## config.mk

```make
export PLATFORM = asap7
export DESIGN_NAME = uart_tx_buf
export DESIGN_NICKNAME = d
export VERILOG_FILES = /design/src/rtl/uart_pkg.sv /design/src/rtl/uart_fifo.sv /design/src/rtl/uart_tx_buf.sv
export SDC_FILE = /design/constraint.sdc
export NUM_CORES = 1
export LEC_CHECK = 0
export BUFFER_PORTS_ARGS = -buffer_cell BUFx2_ASAP7_75t_R
export CAP_MARGIN = 20
export CORE_UTILIZATION = 40
export CORNER = TC
export DETAILED_ROUTE_END_ITERATION = 10
export HOLD_SLACK_MARGIN = 12.0
export PLACE_DENSITY = 0.64
export SETUP_SLACK_MARGIN = 50.0
export SYNTH_ARGS = -nofsm -noshare
export SYNTH_HDL_FRONTEND = slang
export SYNTH_SLANG_ARGS = --single-unit
```

## constraint.sdc

```tcl
# times in ps, capacitances in fF
create_clock -name clk_i -period 410 [get_ports clk_i]
set_input_delay 41 -clock clk_i [delete_from_list [all_inputs] [get_ports clk_i]]
set_output_delay 41 -clock clk_i [all_outputs]
set_load 1 [all_outputs]
```

## src/rtl/uart_pkg.sv

```systemverilog
// Shared types and constants for the buffered UART transmitter.
package uart_pkg;

    typedef enum logic [1:0] {
        IDLE  = 2'd0,
        START = 2'd1,
        DATA  = 2'd2,
        STOP  = 2'd3
    } tx_state_t;

    localparam int FRAME_BITS      = 8;
    localparam int DEFAULT_CLK_DIV = 868;

endpackage

```

## src/rtl/uart_fifo.sv

```systemverilog
// Single-clock byte FIFO; push is ignored when full, pop is ignored when empty.
module uart_fifo #(
    parameter int DEPTH = 8,
    parameter int WIDTH = 8
) (
    input  logic                       clk_i,
    input  logic                       rst_i,
    input  logic                       push_i,
    input  logic [WIDTH-1:0]           data_bi,
    input  logic                       pop_i,
    output logic [WIDTH-1:0]           data_bo,
    output logic                       full_o,
    output logic                       empty_o,
    output logic [$clog2(DEPTH):0]     count_bo
);

    localparam int AW = $clog2(DEPTH);

    logic [WIDTH-1:0] mem [DEPTH];
    logic [AW-1:0]    wr_ptr;
    logic [AW-1:0]    rd_ptr;
    logic [AW:0]      count;
    logic             do_push;
    logic             do_pop;

    assign do_push  = push_i && !full_o;
    assign do_pop   = pop_i && !empty_o;
    assign full_o   = (count == (AW+1)'(DEPTH));
    assign empty_o  = (count == '0);
    assign count_bo = count;
    assign data_bo  = mem[rd_ptr];

    // Pointers wrap naturally because DEPTH is a power of two.
    always_ff @(posedge clk_i) begin
        if (rst_i) begin
            wr_ptr <= '0;
            rd_ptr <= '0;
            count  <= '0;
        end else begin
            if (do_push) wr_ptr <= wr_ptr + AW'(1);
            if (do_pop)  rd_ptr <= rd_ptr + AW'(1);
            case ({do_push, do_pop})
                2'b10:   count <= count + (AW+1)'(1);
                2'b01:   count <= count - (AW+1)'(1);
                default: count <= count;
            endcase
        end
    end

    always_ff @(posedge clk_i) begin
        if (do_push) mem[wr_ptr] <= data_bi;
    end

endmodule

```

## src/rtl/uart_tx_buf.sv

```systemverilog
// Buffered 8N1/8N2 UART transmitter: byte FIFO in front of a frame FSM and shifter.
module uart_tx_buf
    import uart_pkg::*;
#(
    parameter int CLK_DIV    = DEFAULT_CLK_DIV,
    parameter int FIFO_DEPTH = 8,
    parameter int STOP_BITS  = 1
) (
    input  logic       clk_i,
    input  logic       rst_i,
    input  logic       req_i,
    input  logic [7:0] data_bi,
    output logic       ack_o,
    output logic       full_o,
    output logic       busy_o,
    output logic       tx_o
);

    localparam int CNT_W = $clog2(CLK_DIV);
    localparam int AW    = $clog2(FIFO_DEPTH);

    tx_state_t        state_q, state_d;
    logic [CNT_W-1:0] baud_cnt_q, baud_cnt_d;
    logic [2:0]       bit_idx_q, bit_idx_d;
    logic [7:0]       shift_q, shift_d;
    logic             tx_q;
    logic             line;
    logic             pop;
    logic             baud_last;
    logic [7:0]       fifo_head;
    logic             fifo_full;
    logic             fifo_empty;
    logic [AW:0]      fifo_count;

    assign ack_o     = req_i && !fifo_full && !rst_i;
    assign full_o    = fifo_full;
    assign busy_o    = (state_q != IDLE) || (fifo_count != '0);
    assign tx_o      = tx_q;
    assign baud_last = (baud_cnt_q == CNT_W'(CLK_DIV - 1));

    uart_fifo #(
        .DEPTH (FIFO_DEPTH),
        .WIDTH (8)
    ) u_fifo (
        .clk_i    (clk_i),
        .rst_i    (rst_i),
        .push_i   (ack_o),
        .data_bi  (data_bi),
        .pop_i    (pop),
        .data_bo  (fifo_head),
        .full_o   (fifo_full),
        .empty_o  (fifo_empty),
        .count_bo (fifo_count)
    );

    always_comb begin
        state_d    = state_q;
        baud_cnt_d = baud_last ? '0 : baud_cnt_q + CNT_W'(1);
        bit_idx_d  = bit_idx_q;
        shift_d    = shift_q;
        pop        = 1'b0;
        line       = 1'b1;
        case (state_q)
            IDLE: begin
                baud_cnt_d = '0;
                if (!fifo_empty) begin
                    pop       = 1'b1;
                    shift_d   = fifo_head;
                    bit_idx_d = '0;
                    state_d   = START;
                end
            end
            START: begin
                line = 1'b0;
                if (baud_last) begin
                    bit_idx_d = '0;
                    state_d   = DATA;
                end
            end
            DATA: begin
                line = shift_q[bit_idx_q];
                if (baud_last) begin
                    if (bit_idx_q == 3'(FRAME_BITS - 1)) begin
                        bit_idx_d = '0;
                        state_d   = STOP;
                    end else begin
                        bit_idx_d = bit_idx_q + 3'd1;
                    end
                end
            end
            STOP: begin
                // bit_idx doubles as the stop-bit counter; chaining straight into
                // START keeps back-to-back frames gapless.
                if (baud_last) begin
                    if (bit_idx_q == 3'(STOP_BITS - 1)) begin
                        bit_idx_d = '0;
                        if (!fifo_empty) begin
                            pop     = 1'b1;
                            shift_d = fifo_head;
                            state_d = START;
                        end else begin
                            state_d = IDLE;
                        end
                    end else begin
                        bit_idx_d = bit_idx_q + 3'd1;
                    end
                end
            end
            default: state_d = IDLE;
        endcase
    end

    // Line is registered from the current state, so tx_o trails the FSM by one cycle.
    always_ff @(posedge clk_i) begin
        if (rst_i) begin
            state_q    <= IDLE;
            baud_cnt_q <= '0;
            bit_idx_q  <= '0;
            tx_q       <= 1'b1;
        end else begin
            state_q    <= state_d;
            baud_cnt_q <= baud_cnt_d;
            bit_idx_q  <= bit_idx_d;
            tx_q       <= line;
        end
    end

    always_ff @(posedge clk_i) begin
        shift_q <= shift_d;
    end

endmodule

```

### Yosys cells after proc, flatten, opt, wreduce, memory -nomap -nowiden

Memory sizes are Yosys's and may differ from the RTL's. A register that Yosys moved wholly into a read port is not among the register bits.
Index checks and enable logic that the tools add are counted.

* RAM bits: 64
* output and inout bits: 4
* bits of input ports: 11
* flip-flop bits (word level): 34
* memories kept: 1
* word-level logic and storage cells: 80

* reduce and logical (&&, ||, !) cells: 19
* add/sub/neg operators: 6
* equality and inequality tests: 14
* magnitude comparators: 1
* muxes and demuxes: 31

Memory list
* u_fifo.mem: depth 8, width 8, rd ports 1, clocked after Yosys merged registers in 1, wr ports 1, RTL line uart_fifo.sv:19 `logic [WIDTH-1:0] mem [DEPTH];`

Operators by type and width (number)
* 3-bit two-way mux: 8
* 8-bit two-way mux: 3
* 8-bit one-hot mux with 2 select lines: 1
* 2-bit two-way mux: 6
* 2-bit inequality test, second input constant: 6
* 3-bit one-hot mux with 4 select lines: 1
* 10-bit by 1-bit adder with 10-bit output, second input constant: 1
* 10-bit equality test, second input constant: 1
* 3-bit by 1-bit adder with 3-bit output, second input constant: 3
* 2-bit one-hot mux with 4 select lines: 1
* 4-bit one-hot mux with 2 select lines: 1
* 1-bit two-way mux: 7
* 2-bit equality test, second input constant: 3
* 6-bit AND reduction: 1
* 2-bit nonzero test: 3
* 4-bit by 1-bit adder with 4-bit output, second input constant: 1
* 2-bit by 1-bit equality test with 1-bit output, second input constant: 2
* 4-bit equality test, second input constant: 1
* 1-bit logical AND: 4
* 4-bit zero test: 1
* 3-bit by 4-bit less-than comparator with 1-bit output, second input constant: 1
* 1-bit one-hot mux with 2 select lines: 2
* 4-bit AND reduction: 1
* 4-bit nonzero test: 1
* 9 further kinds: 11

### Logic depth before layout (Yosys ltp)

Gate-level depths: netlist (run 1).

* depth in word-level cells: 8
* gate-level depth with buffers: 10
* gate-level depth less buffers: 8

### Cells and area by module

From an unflattened synthesis (run 1), not the netlist that was laid out.

* cells, all modules: 566
* area total of the unflattened synthesis: 73.804 µm²

Modules (own cells, without submodules)
* uart_fifo: seq. area each 22.453 µm², cells an instance 422, area each 55.856 µm², times used 1
* uart_tx_buf: seq. area each 6.998 µm², cells an instance 144, area each 17.948 µm², times used 1

### Worst setup path after synthesis (run 1)

No wires, ideal clock.

* path kind: register to register
* from: register state_q[0]
* to: register u_fifo.count[2] (netlist: u_fifo.count_bo[2])
* required time: 403.1 ps
* setup time: 6.9 ps
* data arrival time: 343.8 ps
* buffers on the path: 1
* period minus slack after synthesis: 350.6 ps
* slack: 59.4 ps
* stages on the path, launching flop included: 10
* cell sequence: DFFHQNx1 -> INVx1 -> AND5x1 -> AO32x1 -> BUFx2 -> AND2x2 -> FAx1 -> INVx1 -> OA211x2 -> OR4x1

* cells in the longest elaborated chain, start to end: 5
* elaborated cells between the ends (all ways): 8
* classes of those cells: eq/ne: 3; mux: 2; reduce/logical: 3

RTL lines
* from (decl): RTL line uart_tx_buf.sv:22 `tx_state_t state_q, state_d;`
* from (signal assigned): RTL line uart_tx_buf.sv:121 `state_q <= state_d;`
* 2-bit equality test / 2-bit zero test (equally long branches): RTL line uart_tx_buf.sv:63 `case (state_q)`
* 1-bit one-hot mux with 2 select lines *: RTL line uart_tx_buf.sv:63
* 1-bit logical AND *: RTL line uart_fifo.sv:27 `assign do_pop = pop_i && !empty_o;`
* 2-bit by 1-bit equality test with 1-bit output / 2-bit equality test (equally long branches): RTL line uart_fifo.sv:42 `case ({do_push, do_pop})`
* 4-bit one-hot mux with 2 select lines / 2-bit nonzero test (equally long branches)
* to (signal assigned): RTL line uart_fifo.sv:43 `2'b10: count <= count + (AW+1)'(1);`
* to (signal assigned): RTL line uart_fifo.sv:44 `2'b01: count <= count - (AW+1)'(1);`
* to (signal assigned): RTL line uart_fifo.sv:45 `default: count <= count;`
* to (decl): RTL line uart_fifo.sv:22 `logic [AW:0] count;`

Mark *: on every way between the ends. The rest lies on a longest branch, timed or not.
A chain may end at the register's enable or synchronous reset.

### Worst setup path in the final report (run 1)

* from: register u_fifo.count[0] (netlist: u_fifo.count_bo[0])
* to: register u_fifo.count[2] (netlist: u_fifo.count_bo[2])

* cells in the longest elaborated chain, start to end: 8
* elaborated cells between the ends (all ways): 18
* classes of those cells: add/sub: 2; eq/ne: 3; mux: 5; reduce/logical: 8

RTL lines
* 4-bit zero test: RTL line uart_fifo.sv:29 `assign empty_o = (count == '0);`
* 1-bit two-way mux: RTL line uart_tx_buf.sv:66, uart_tx_buf.sv:97
* 1-bit two-way mux: RTL line uart_tx_buf.sv:95 `if (bit_idx_q == 3'(STOP_BITS - 1)) begin`
* 1-bit two-way mux: RTL line uart_tx_buf.sv:94 `if (baud_last) begin`
* 1-bit one-hot mux with 2 select lines: RTL line uart_tx_buf.sv:63
* 1-bit logical AND: RTL line uart_fifo.sv:27
* 2-bit by 1-bit equality test with 1-bit output / 2-bit equality test (equally long branches): RTL line uart_fifo.sv:42
* 4-bit one-hot mux with 2 select lines / 2-bit nonzero test (equally long branches)

Parallel ways exist; a longest one is shown, timed or not.

==> results of run 1 <==
==> through the flow <==
step	area (sq um)	util	power, mW
2_1_floorplan	72.8	-	0.842
3_3_place_gp	73.8	0.415	0.878
3_5_place_dp	73.8	0.415	0.884
4_1_cts	77.5	0.436	1.09
5_1_grt	77.6	0.436	1.13
6_report	77.6	0.436	1.09
==> power by group through the flow <==
stage	registers [mW]	clock network, mW	logic (mW)
floorplan	0.449	0	0.393
global placement	0.455	0	0.423
detailed placement	0.456	0	0.428
CTS	0.443	0.219	0.431
global route	0.446	0.228	0.458
finish	0.442	0.215	0.433
==> worst reg2reg max path, stage delays in order, from the launching register on <==
cell	delay, ps
DFFHQNx2_ASAP7_75t_R	75
AND3x2_ASAP7_75t_R	29
AO211x2_ASAP7_75t_R	45
AND2x2_ASAP7_75t_R	39
AND2x2_ASAP7_75t_R	23
FAx1_ASAP7_75t_R	34
INVx1_ASAP7_75t_R	21
OA211x2_ASAP7_75t_R	42
OR4x1_ASAP7_75t_R	39
==> logic make-up after synthesis <==
group                      after synthesis
AOI/OAI and AO/OA                      143
xor gates and xnor gates                 4
adders and majority gates                1
buffers and inverters                  106
DFF                                    101
and+or+nand+nor                        215
==> worst min path at each step <==
stage / depth (start not counted) / to / startpoint / slack, ps
global placement: 1 / register / u_fifo.rd_ptr[0]$_SDFFE_PP0P_ / 57
floorplan: 1 / u_fifo.mem[0][6]$_DFFE_PP_ / data_bi[6] / 49
global route: 3 / u_fifo.mem[7][7]$_DFFE_PP_ / data_bi[7] / 13
detailed placement: 1 / register / u_fifo.rd_ptr[0]$_SDFFE_PP0P_ / 58
CTS: 3 / u_fifo.mem[0][5]$_DFFE_PP_ / data_bi[5] / 15
finish: 3 / u_fifo.mem[0][6]$_DFFE_PP_ / data_bi[6] / 17
==> cells in the final DEF (no fill, tap or decap), types with 6 or more instances in the layout <==
cell,count
DFFHQNx1_ASAP7_75t_R,99
NAND2x1_ASAP7_75t_R,96
INVx1_ASAP7_75t_R,64
OA21x2_ASAP7_75t_R,49
OA211x2_ASAP7_75t_R,39
AO21x1_ASAP7_75t_R,34
OR3x1_ASAP7_75t_R,29
NOR2x1_ASAP7_75t_R,25
BUFx2_ASAP7_75t_R,23
AND3x1_ASAP7_75t_R,15
AND4x1_ASAP7_75t_R,15
BUFx3_ASAP7_75t_R,15
AND2x2_ASAP7_75t_R,11
OR4x1_ASAP7_75t_R,10
BUFx4_ASAP7_75t_R,9
AOI21x1_ASAP7_75t_R,6
==> what timing repair did <==
action / 4_1_cts / 5_1_grt
setup buffers: 0 / 1
setup endpoints to repair: 0 / 1
hold buffers: 9 / 0
hold endpoints to repair: 67 / 0
resized for setup: 0 / 1
==> sequential cells by signal, summed over array words and instances (netlist names), named ones only <==
register	flops
state_q	2
bit_idx_q	3
u_fifo.count_bo	4
baud_cnt_q	10
tx_o	1
u_fifo.wr_ptr	3
u_fifo.mem	64
u_fifo.rd_ptr	3
shift_q	8
==> area by class of cell <==
type / instances / area, sq um
fill: 861 / 100
multi-input combinational: 363 / 36.3
sequential: 101 / 29.5
timing repair buffer: 38 / 2.99
inverter: 65 / 2.87
tap: 98 / 2.86
clock buffer: 12 / 1.91
clock inverter: 4 / 1.17
==> metal layers <==
| metal | up-vias | GRT usage |
|---|---|---|
| M7 | - | 0 |
| M3 | 190 | 0.134 |
| M4 | 13 | 0.0213 |
| M5 | 0 | 0.0103 |
| M2 | 2626 | 0.153 |
| M1 | 1934 | - |
| M6 | 0 | 0 |
==> results.env, run 1 <==
SYNTH_LARGEST_AREA_CELL='DFFHQNx1_ASAP7_75t_R'
YS_WARN_COUNT=1
R2R-START='u_fifo.count_bo[0]$_SDFFE_PP0P_'
STARTPOINT_OF_THE_WORST_SETUP_TIMING_PATH='u_fifo.count_bo[0]$_SDFFE_PP0P_'
PLACED_CELLS=655
CTS_MAX_LEVEL=3
WORST_R2R_PATH_DEPTH=8
CP-ENDPOINT='u_fifo.count_bo[2]$_SDFFE_PP0P_'
FINALCRITICALPERIOD_PS=346
POST_SYNTH_INST_COUNT=570
FINALNONFILLERCELLS=681
PATH_BUF_INV=1
AREAGROWTHSYNTHTOFINISH_PCT=6.59
CRITICAL_PATH_CLASS='register to register'
PORT_BUFFER_COUNT=14
ROUTED_WIRELENGTH_MICRONS=1260
DETAIL_ROUTE.FIRST_PASS.ITERATIONS=4
DIE_AREA_SQ_UM=240
M3ROUTEDLENGTH_MICRONS=623
POST-ROUTE-WORST-SETUP-SLACK_PS=64.1
SYNTHXORXNORAREAFRAC=0.00881
CLKTRANSATPATHREGS_PS=34
WORSTPATHARRIVAL_PS=413
TOTAL_NUMBER_OF_VIAS=4763
CRITICAL_PATH_DEPTH=8
INITIAL_CORE_UTIL=0.409
REG2REG_TO='u_fifo.count_bo[2]$_SDFFE_PP0P_'
RUN_STATUS='completed'
TOTALNEGATIVESETUPSLACK_PS=0
DRT-INITIAL-DRC-COUNT=162
CLOCK_POWER_SHARE=0.197
SYNTH_SIMPLE_GATE_AREA_FRAC=0.269
GR-TOTAL-OVERFLOW=0
M2WIRELENGTH_MICRONS=539
ANTENNA_CELLS_INSERTED=0
ASYNCSETRESETFLOPFRACSYNTH=0
CRIT_PATH_TOP_DELAY_CELL='DFFHQNx2_ASAP7_75t_R'
SYNTH.TOP_CELLS.BY_AREA='DFFHQNx1_ASAP7_75t_R (40%), NAND2x1_ASAP7_75t_R (12%), OA21x2_ASAP7_75t_R (6.9%)'
TRITONCTS='done'
WIRE_LENGTH_OF_THE_FIRST_GLOBAL_ROUTING_PASS_MICRONS=2070
ROUTED_WIRE_LENGTH_PER_INSTANCE_MICRONS=1.85
CRITICAL-PATH-TOP-CELL-BY-COUNT='AND2x2_ASAP7_75t_R'
GRT_MAX_DEGREE=41
MAPPEDNETLISTNETS=582
SYNTHESIZED_AREA_PER_CELL_SQ_UM=0.128
DRT_DRC_VIOLATIONS_LEFT=0
SYNTH_CELL_TYPES=36
POWER.SHARE.SWITCHING=0.347
TIMING_WORST_SLEW_PIN_VALUE_PS=166
NUMBER_OF_MAXIMUM_CAPACITANCE_CONSTRAINT_VIOLATIONS=0
ANT_NETS=0
POWER.IR.VDD_WORST_uV=3860
SEQUENTIALPOWERSHARE=0.406
SYNTH_AREA_SQ_UM=72.8
CP_MAX_FO=14
POWER_DENSITY_NORMALIZED_TO_CELL_AREA_nW_PER_UM2=14000
DP_WORST_SETUP_SLACK_PS=62.0
REGISTER_TO_REGISTER_PATH_SETUP_SLACK_PS=64
SYNTH_COMPOUND_AREA_FRAC=0.218
ROUTED.TOP_LAYER='M5'
CRIT_PATH_END_KIND='register'
SYNTHMOSTINSTANTIATEDCELL='DFFHQNx1_ASAP7_75t_R'
CRITICAL_PATH.STARTPOINT_TYPE='register'
ROOT_BUFFER='BUFx4_ASAP7_75t_R'
SEQ_AREA_FRAC_SYNTH=0.405
SETUP_VIOLATIONS=0
YS_DOMINANT_REG_CELL='DFFHQNx1_ASAP7_75t_R'
SYNTH.TOP_CELL.AREA_SHARE=0.405
FP.DIEH_MICRONS=15.5
FINAL.SETUP_SKEW_PS=5.26
CP.REQUIRED_PS=478
CTS.SINKS=101
NETSWITCHINGPOWER_mW=0.378
STATIC-LEAKAGE-POWER_nW=65.7
DETAILROUTE.WIRELENGTH.M4_MICRONS=85
POST_SYNTHESIS_ADDER_CELL_AREA_FRACTION=0.00280
RSZ0062_AT_GRT='false'
WORSTSKEWPAIRLATENCY_PS=68
NNETSFINAL=590
FMAX_GHz=2.89
DRIVE_GT1_FRAC=0.293
CLOCK_PATH_BUFFERS=2
CPLARGESTDELAYFAMILY='simple AND/OR/NAND/NOR gates'
AVGVIACOUNTPERCELL=6.99
CORE.ROWCOUNT=49
FINAL_REPORT_MAX_SLEW_VIOLATION_COUNT=0
TIMING.MAX_SLEW.REL_SLACK=0.480
CRIT_PATH_CELL_TRACE='AND3x2, AO211x2, AND2x2, AND2x2, FAx1, INVx1, OA211x2, OR4x1'
FINAL.PERIOD_UTILIZATION=0.844
GP_ROUTABILITY_CONGESTION=0.550
GRT_PASS1_VIAS=4404
P_INT_mW=0.712
SYNTH_COMMONEST_CELLS='DFFHQNx1_ASAP7_75t_R (101), NAND2x1_ASAP7_75t_R (96), INVx1_ASAP7_75t_R (64)'
SYNTH_SEQ_CELLS=101
DIE_W_MICRONS=15.5
PWR-SHARE-COMB=0.397
HP-CLASS='input port to register'
DPL.HPWL_MICRONS=830
CRITICAL-PATH-MAX-STAGE-DELAY_PS=75
WORST_HOLD_SLACK_PS=16.6
CORE-AREA_SQ_UM=178
CTS_INSERTED_BUFFERS=9
DESIGN.PORTCOUNT=15
HOLD_VIOL_FINAL=0
GROUTE.USAGE.OVERALL=0.0657
COMBINATIONAL_FAMILY_WITH_THE_MOST_AREA_AFTER_SYNTHESIS='simple AND/OR/NAND/NOR gates'
No activity file was read; power rests on OpenSTA's default activity.
==> inputs of run 2 (changes only) <==
- PLACE_DENSITY: 0.64 -> 0.66
- clock period: 410 -> 305 ps (I/O delays scaled with it)
==> run 2 against run 1 <==
Effect of this change: flip-flop and latch count stayed put; count of clock-buffer cells in the layout decreased by 2; register-to-register slack worse by 53 ps; critical path depth did not move; combinational power is 75% higher; routed wire length rose by 17%; core utilization increased by 5.2 points; global-route usage up 0.86 points; sequential power rose by 35%; maximum frequency up 18%; die area did not move; sequential share of layout area decreased by 4.1 points; critical path type unchanged.
==> results.env, run 2 (same netlist as run 1, synthesis figures left out) <==
STATIC-LEAKAGE-POWER_nW=82.0
HP-CLASS='input port to register'
HOLD_VIOL_FINAL=0
INITIAL_CORE_UTIL=0.409
MULTI_INPUT_GATE_AREA_IN_THE_FINAL_LAYOUT_SQ_UM=38.8
AREAGROWTHSYNTHTOFINISH_PCT=19.3
R2R-START='u_fifo.count_bo[2]$_SDFFE_PP0P_'
REGISTER_TO_REGISTER_PATH_SETUP_SLACK_PS=11
DRT_DRC_VIOLATIONS_LEFT=0
REGMOSTFLOPS='u_fifo.mem'
FINAL_COMMON_CELL='DFFHQNx1_ASAP7_75t_R'
LARGEST_REGISTER_FFS=64
FP.DIEH_MICRONS=15.5
RSZ0062_AT_GRT='true'
DPL.HPWL_MICRONS=861
WORST_HOLD_SLACK_PS=15.1
RUN_STATUS='completed'
FINAL.SETUP_SKEW_PS=5.42
FMAX_GHz=3.40
DRIVE_GT1_FRAC=0.430
DETAILROUTE.WIRELENGTH.M4_MICRONS=117
DESIGN.PORTCOUNT=15
CP_MAX_FO=8
STDCELL_AREA_SQ_UM=86.8
ROUTED_WIRE_LENGTH_PER_INSTANCE_MICRONS=1.96
GROUTE.USAGE.OVERALL=0.0742
M3ROUTEDLENGTH_MICRONS=753
ANTENNA_CELLS_INSERTED=0
GP_ROUTABILITY_CONGESTION=0.578
CLKTRANSATPATHREGS_PS=33
HOLD_START='rst_i'
CTS_MAX_LEVEL=3
CLOCK_PATH_BUFFERS=2
POWER_DENSITY_NORMALIZED_TO_CELL_AREA_nW_PER_UM2=18300
PORT_BUFFER_COUNT=14
SEQ_AREA_SQ_UM=29.5
CTS_INSERTED_BUFFERS=9
GR-TOTAL-OVERFLOW=0
CRITICAL_PATH.STARTPOINT_TYPE='register'
FINAL_REPORT_MAX_SLEW_VIOLATION_COUNT=0
MIN_PATH_CELLS=4
NNETSFINAL=663
ANT_NETS=0
CORE.ROWCOUNT=49
CORE-AREA_SQ_UM=178
SETUP_VIOLATIONS=0
FINALCRITICALPERIOD_PS=294
DRT-INITIAL-DRC-COUNT=130
CP.REQUIRED_PS=362
CRIT_PATH_END_KIND='register'
ROOT_BUFFER='BUFx4_ASAP7_75t_R'
TOTAL_NUMBER_OF_VIAS=5233
POWER.IR.VDD_WORST_uV=5740
CTS.SINKS=101
WORSTSKEWPAIRLATENCY_PS=69
M2WIRELENGTH_MICRONS=589
TIMING_WORST_SLEW_PIN_VALUE_PS=110
TRITONCTS='done'
REG2REG_TO='u_fifo.mem[2][2]$_DFFE_PP_'
GRT_MAX_DEGREE=25
DPL-INSTANCE-AREA_SQ_UM=77.6
DIE_AREA_SQ_UM=240
DIE_W_MICRONS=15.5
FINAL.PERIOD_UTILIZATION=0.963
WIRE_LENGTH_OF_THE_FIRST_GLOBAL_ROUTING_PASS_MICRONS=2290
DETAIL_ROUTE.FIRST_PASS.ITERATIONS=4
TIMING.MAX_SLEW.REL_SLACK=0.655
LAYOUT_COMMON_CELLS='DFFHQNx1_ASAP7_75t_R (100), NAND2x1_ASAP7_75t_R (76), INVx1_ASAP7_75t_R (61), BUFx3_ASAP7_75t_R (56), OA21x2_ASAP7_75t_R (49)'
TIMING.HOLD.WORST_ENDPOINT='u_fifo.wr_ptr[2]$_SDFFE_PP0P_'
NUMBER_OF_MAXIMUM_CAPACITANCE_CONSTRAINT_VIOLATIONS=0
LARGEST_REGISTERS='u_fifo.mem: 64 flops, baud_cnt_q: 10 flops, shift_q: 8 flops'
WORSTPATHARRIVAL_PS=351
AVGVIACOUNTPERCELL=6.94
GRT_PASS1_VIAS=4607
TOTAL_POWER_mW=1.59
WORST_R2R_PATH_DEPTH=8
ROUTED_WIRELENGTH_MICRONS=1480
COUNT_OF_FILLER_CELLS_INSERTED_IN_THE_LAYOUT=800
CRITICAL_PATH_CLASS='register to register'
## run 2: cell types whose count changed in the layout (fill, tap and decap cells not counted), moves of 8 or more
cell,before,now
BUFx3_ASAP7_75t_R,15,56
BUFx6f_ASAP7_75t_R,0,21
NAND2x2_ASAP7_75t_R,0,21
NAND2x1_ASAP7_75t_R,96,76
BUFx2_ASAP7_75t_R,23,33
NOR2x1_ASAP7_75t_R,25,17
NOR2x2_ASAP7_75t_R,0,8
## run 2: metrics by stage
stage	cells	utilization	setup TNS (ps)	setup WS [ps]
after floorplan	570	-	-20.4	-20.4
after global placement	677	0.436	0	11.4
after detailed placement	677	0.436	0	9.68
after CTS	740	0.478	0	16.2
after global routing	754	0.488	0	4.62
final	754	0.488	0	11.2
## run 2: how the worst max path moves through the flow
stage,from,end,slack (ps),cells after the start
2_1_floorplan,u_fifo.count_bo[0]$_SDFFE_PP0P_,u_fifo.count_bo[2]$_SDFFE_PP0P_,-20,9
3_3_place_gp,baud_cnt_q[5]$_SDFF_PP0_,u_fifo.count_bo[2]$_SDFFE_PP0P_,11,8
3_5_place_dp,baud_cnt_q[5]$_SDFF_PP0_,u_fifo.count_bo[2]$_SDFFE_PP0P_,10,8
4_1_cts,u_fifo.count_bo[2]$_SDFFE_PP0P_,u_fifo.mem[3][1]$_DFFE_PP_,16,8
5_1_grt,u_fifo.count_bo[1]$_SDFFE_PP0P_,u_fifo.mem[5][1]$_DFFE_PP_,5,8
6_report,u_fifo.count_bo[2]$_SDFFE_PP0P_,u_fifo.mem[2][2]$_DFFE_PP_,11,8
## run 2: layout make-up
cell class / instances / area share
Inverter: 65 / 0.0336
Clock inverter: 6 / 0.0156
Clock buffer: 10 / 0.0129
Tap cell: 98 / 0.0329
Sequential cell: 101 / 0.339
Timing Repair Buffer: 110 / 0.119
Multi-Input combinational cell: 364 / 0.446
## run 2: power by group
group	total (mW)	internal, mW	switching, mW
combinational	0.758	0.407	0.351
clock	0.237	0.0831	0.154
sequential	0.596	0.531	0.0652
## run 2: what timing repair did
item / 4_1_cts / 5_1_grt
cloned: 4 / 2
setup buffers: 26 / 12
endpoints found under the hold margin: 68 / 0
resized for setup: 27 / 12
pin swaps: 24 / 12
hold buffers: 17 / 0
setup endpoints to repair: 90 / 98
## run 2: critical path, cell delays in order, from the launching register on
cell	delay, ps
DFFHQNx1_ASAP7_75t_R	61
AND3x4_ASAP7_75t_R	34
AO211x2_ASAP7_75t_R	28
BUFx6f_ASAP7_75t_R	21
BUFx6f_ASAP7_75t_R	18
OR4x1_ASAP7_75t_R	43
BUFx6f_ASAP7_75t_R	31
NAND2x2_ASAP7_75t_R	14
OA21x2_ASAP7_75t_R	22
## run 2: per-layer routing
metal / vias up / track usage / share of wire
M6: 0 / 0 / 0
M3: 232 / 0.151 / 0.51
M4: 19 / 0.0185 / 0.079
M1: 2081 / - / -
M5: 0 / 0.0143 / 0.012
M7: - / 0 / 0
M2: 2901 / 0.176 / 0.40
==> inputs of run 3 (changes only) <==
- PLACE_DENSITY: 0.66 -> 0.62
- SETUP_SLACK_MARGIN: 50.0 -> not set
==> run 3 against run 2 <==
Effect of this change: register-to-register slack got worse by 6 ps; global-route usage decreased by 0.80 points; worst setup slack got worse by 5.6 ps; flip-flop and latch count unchanged; cell count decreased by 5.3%; maximum frequency decreased by 1.9%; sequential share of layout area increased by 2.8 points; count of clock-buffer cells in the layout decreased by 1; clock power decreased by 7%; critical path type unchanged; highest routed layer unchanged.
==> results.env, run 3 (same netlist as run 1, synthesis figures left out) <==
DIE_AREA_SQ_UM=240
STARTPOINT_OF_THE_WORST_SETUP_TIMING_PATH='baud_cnt_q[6]$_SDFF_PP0_'
TOTAL_NUMBER_OF_VIAS=4762
M2WIRELENGTH_MICRONS=555
AVGVIACOUNTPERCELL=6.67
CTS_INSERTED_BUFFERS=9
STDCELL_AREA_SQ_UM=80.3
LAYOUT_COMMON_CELLS='DFFHQNx1_ASAP7_75t_R (100), NAND2x1_ASAP7_75t_R (96), INVx1_ASAP7_75t_R (63), OA21x2_ASAP7_75t_R (49), OA211x2_ASAP7_75t_R (39)'
CRIT_PATH_END_KIND='register'
ROOT_BUFFER='BUFx4_ASAP7_75t_R'
CP_MAX_FO=3
POWER.IR.VDD_WORST_uV=4830
CTS_MAX_LEVEL=3
RSZ0062_AT_GRT='true'
NUMBER_OF_MAXIMUM_CAPACITANCE_CONSTRAINT_VIOLATIONS=0
FINALNONFILLERCELLS=714
CLOCK_PATH_BUFFERS=2
LARGEST_REGISTERS='u_fifo.mem: 64 flops, baud_cnt_q: 10 flops, shift_q: 8 flops'
GR-TOTAL-OVERFLOW=0
REGISTER_TO_REGISTER_PATH_SETUP_SLACK_PS=6
PLACED_CELLS=679
FINAL_REPORT_MAX_SLEW_VIOLATION_COUNT=0
ANTENNA_CELLS_INSERTED=0
WIRE_LENGTH_OF_THE_FIRST_GLOBAL_ROUTING_PASS_MICRONS=2080
CORE.ROWCOUNT=49
FINAL.SETUP_SKEW_PS=6.38
FINALCRITICALPERIOD_PS=299
SETUP_VIOLATIONS=0
STATIC-LEAKAGE-POWER_nW=71.6
SEQ_AREA_SQ_UM=29.5
WORSTSKEWPAIRLATENCY_PS=70
HOLD_VIOL_FINAL=0
COUNT_OF_FILLER_CELLS_INSERTED_IN_THE_LAYOUT=891
DRT_DRC_VIOLATIONS_LEFT=0
FINAL.PERIOD_UTILIZATION=0.982
DETAIL_ROUTE.FIRST_PASS.ITERATIONS=3
FP.DIEH_MICRONS=15.5
DETAILROUTE.WIRELENGTH.M4_MICRONS=78
TIMING_WORST_SLEW_PIN_VALUE_PS=109
POWER_DENSITY_NORMALIZED_TO_CELL_AREA_nW_PER_UM2=17800
HP-CLASS='input port to register'
DRIVE_GT1_FRAC=0.333
AREAGROWTHSYNTHTOFINISH_PCT=10.3
FINAL_COMMON_CELL='DFFHQNx1_ASAP7_75t_R'
M3ROUTEDLENGTH_MICRONS=620
ROUTED_WIRE_LENGTH_PER_INSTANCE_MICRONS=1.78
CRITICAL_PATH.STARTPOINT_TYPE='register'
CTS.SINKS=101
GRT_PASS1_VIAS=4328
REG2REG_TO='u_fifo.count_bo[2]$_SDFFE_PP0P_'
GP_ROUTABILITY_CONGESTION=0.555
MULTI_INPUT_GATE_AREA_IN_THE_FINAL_LAYOUT_SQ_UM=36.6
ANT_NETS=0
REGMOSTFLOPS='u_fifo.mem'
LARGEST_REGISTER_FFS=64
DPL.HPWL_MICRONS=857
CP.REQUIRED_PS=371
WORST_R2R_PATH_DEPTH=8
NNETSFINAL=623
FMAX_GHz=3.34
TOTAL_POWER_mW=1.43
TIMING.MAX_SLEW.REL_SLACK=0.660
GROUTE.USAGE.OVERALL=0.0663
GRT_MAX_DEGREE=20
CLKTRANSATPATHREGS_PS=32
CRITICAL_PATH_CLASS='register to register'
WORST_HOLD_SLACK_PS=18.1
WORSTPATHARRIVAL_PS=365
RUN_STATUS='completed'
DESIGN.PORTCOUNT=15
TRITONCTS='done'
CORE-AREA_SQ_UM=178
INITIAL_CORE_UTIL=0.409
DIE_W_MICRONS=15.5
DPL-INSTANCE-AREA_SQ_UM=76.6
ROUTED_WIRELENGTH_MICRONS=1270
PORT_BUFFER_COUNT=14
DRT-INITIAL-DRC-COUNT=84
R2R-START='baud_cnt_q[6]$_SDFF_PP0_'
CP-ENDPOINT='u_fifo.count_bo[2]$_SDFFE_PP0P_'
[run 3: layout make-up]
class | instances | share of cell area
Clock inverter | 7 | 0.0145
Tap cell | 98 | 0.0356
Multi-Input combinational cell | 363 | 0.456
Clock buffer | 9 | 0.0114
Sequential cell | 101 | 0.367
Inverter | 65 | 0.0359
Timing Repair Buffer | 71 | 0.0797
[run 3: stage by stage]
step                utilization  setup slack, ps  setup TNS, ps
finish                    0.451             5.60              0
global route              0.451            -3.68          -5.72
CTS                       0.449             3.26              0
detailed placement        0.430             11.5              0
global placement          0.430             13.1              0
floorplan                     -            -20.5          -20.5
[run 3: how the worst min path moves through the flow]
stage / start / endpoint / slack (ps) / cells after the start
2_1_floorplan: data_bi[6] / u_fifo.mem[0][6]$_DFFE_PP_ / 39 / 1
3_3_place_gp: u_fifo.rd_ptr[0]$_SDFFE_PP0P_ / register / 57 / 1
3_5_place_dp: u_fifo.rd_ptr[0]$_SDFFE_PP0P_ / register / 57 / 1
4_1_cts: rst_i / bit_idx_q[0]$_SDFFE_PP0P_ / 16 / 4
5_1_grt: rst_i / bit_idx_q[0]$_SDFFE_PP0P_ / 15 / 4
6_report: rst_i / u_fifo.count_bo[1]$_SDFFE_PP0P_ / 18 / 4
[run 3: timing repair]
action	in CTS	in global routing
pin swaps	0	5
setup buffers	0	2
hold endpoints to repair	68	0
setup endpoints to repair	1	3
resized for setup	1	2
hold buffers	17	0
cloned	0	0
[run 3: power breakdown]
| group | internal [mW] | switching (mW) | total, mW |
|---|---|---|---|
| registers | 0.531 | 0.0621 | 0.593 |
| logic | 0.316 | 0.302 | 0.619 |
| clock network | 0.0701 | 0.151 | 0.221 |
[run 3: worst max-delay path, cell delays in order (launching register included)]
cell and delay, ps:
DFFHQNx1_ASAP7_75t_R 62, NOR2x1_ASAP7_75t_R 16, AND5x2_ASAP7_75t_R 34, AO32x1_ASAP7_75t_R 35
AND2x4_ASAP7_75t_R 23, FAx1_ASAP7_75t_R 32, INVx1_ASAP7_75t_R 21, OA211x2_ASAP7_75t_R 40
OR4x1_ASAP7_75t_R 34
[run 3: routing by layer]
| metal | global-route usage | vias up | part of all wire |
|---|---|---|---|
| M1 | - | 2000 | - |
| M2 | 0.154 | 2591 | 0.44 |
| M3 | 0.134 | 156 | 0.49 |
| M4 | 0.0213 | 15 | 0.061 |
| M5 | 0.0121 | 0 | 0.012 |
| M6 | 0 | 0 | 0 |
| M7 | 0 | - | 0 |
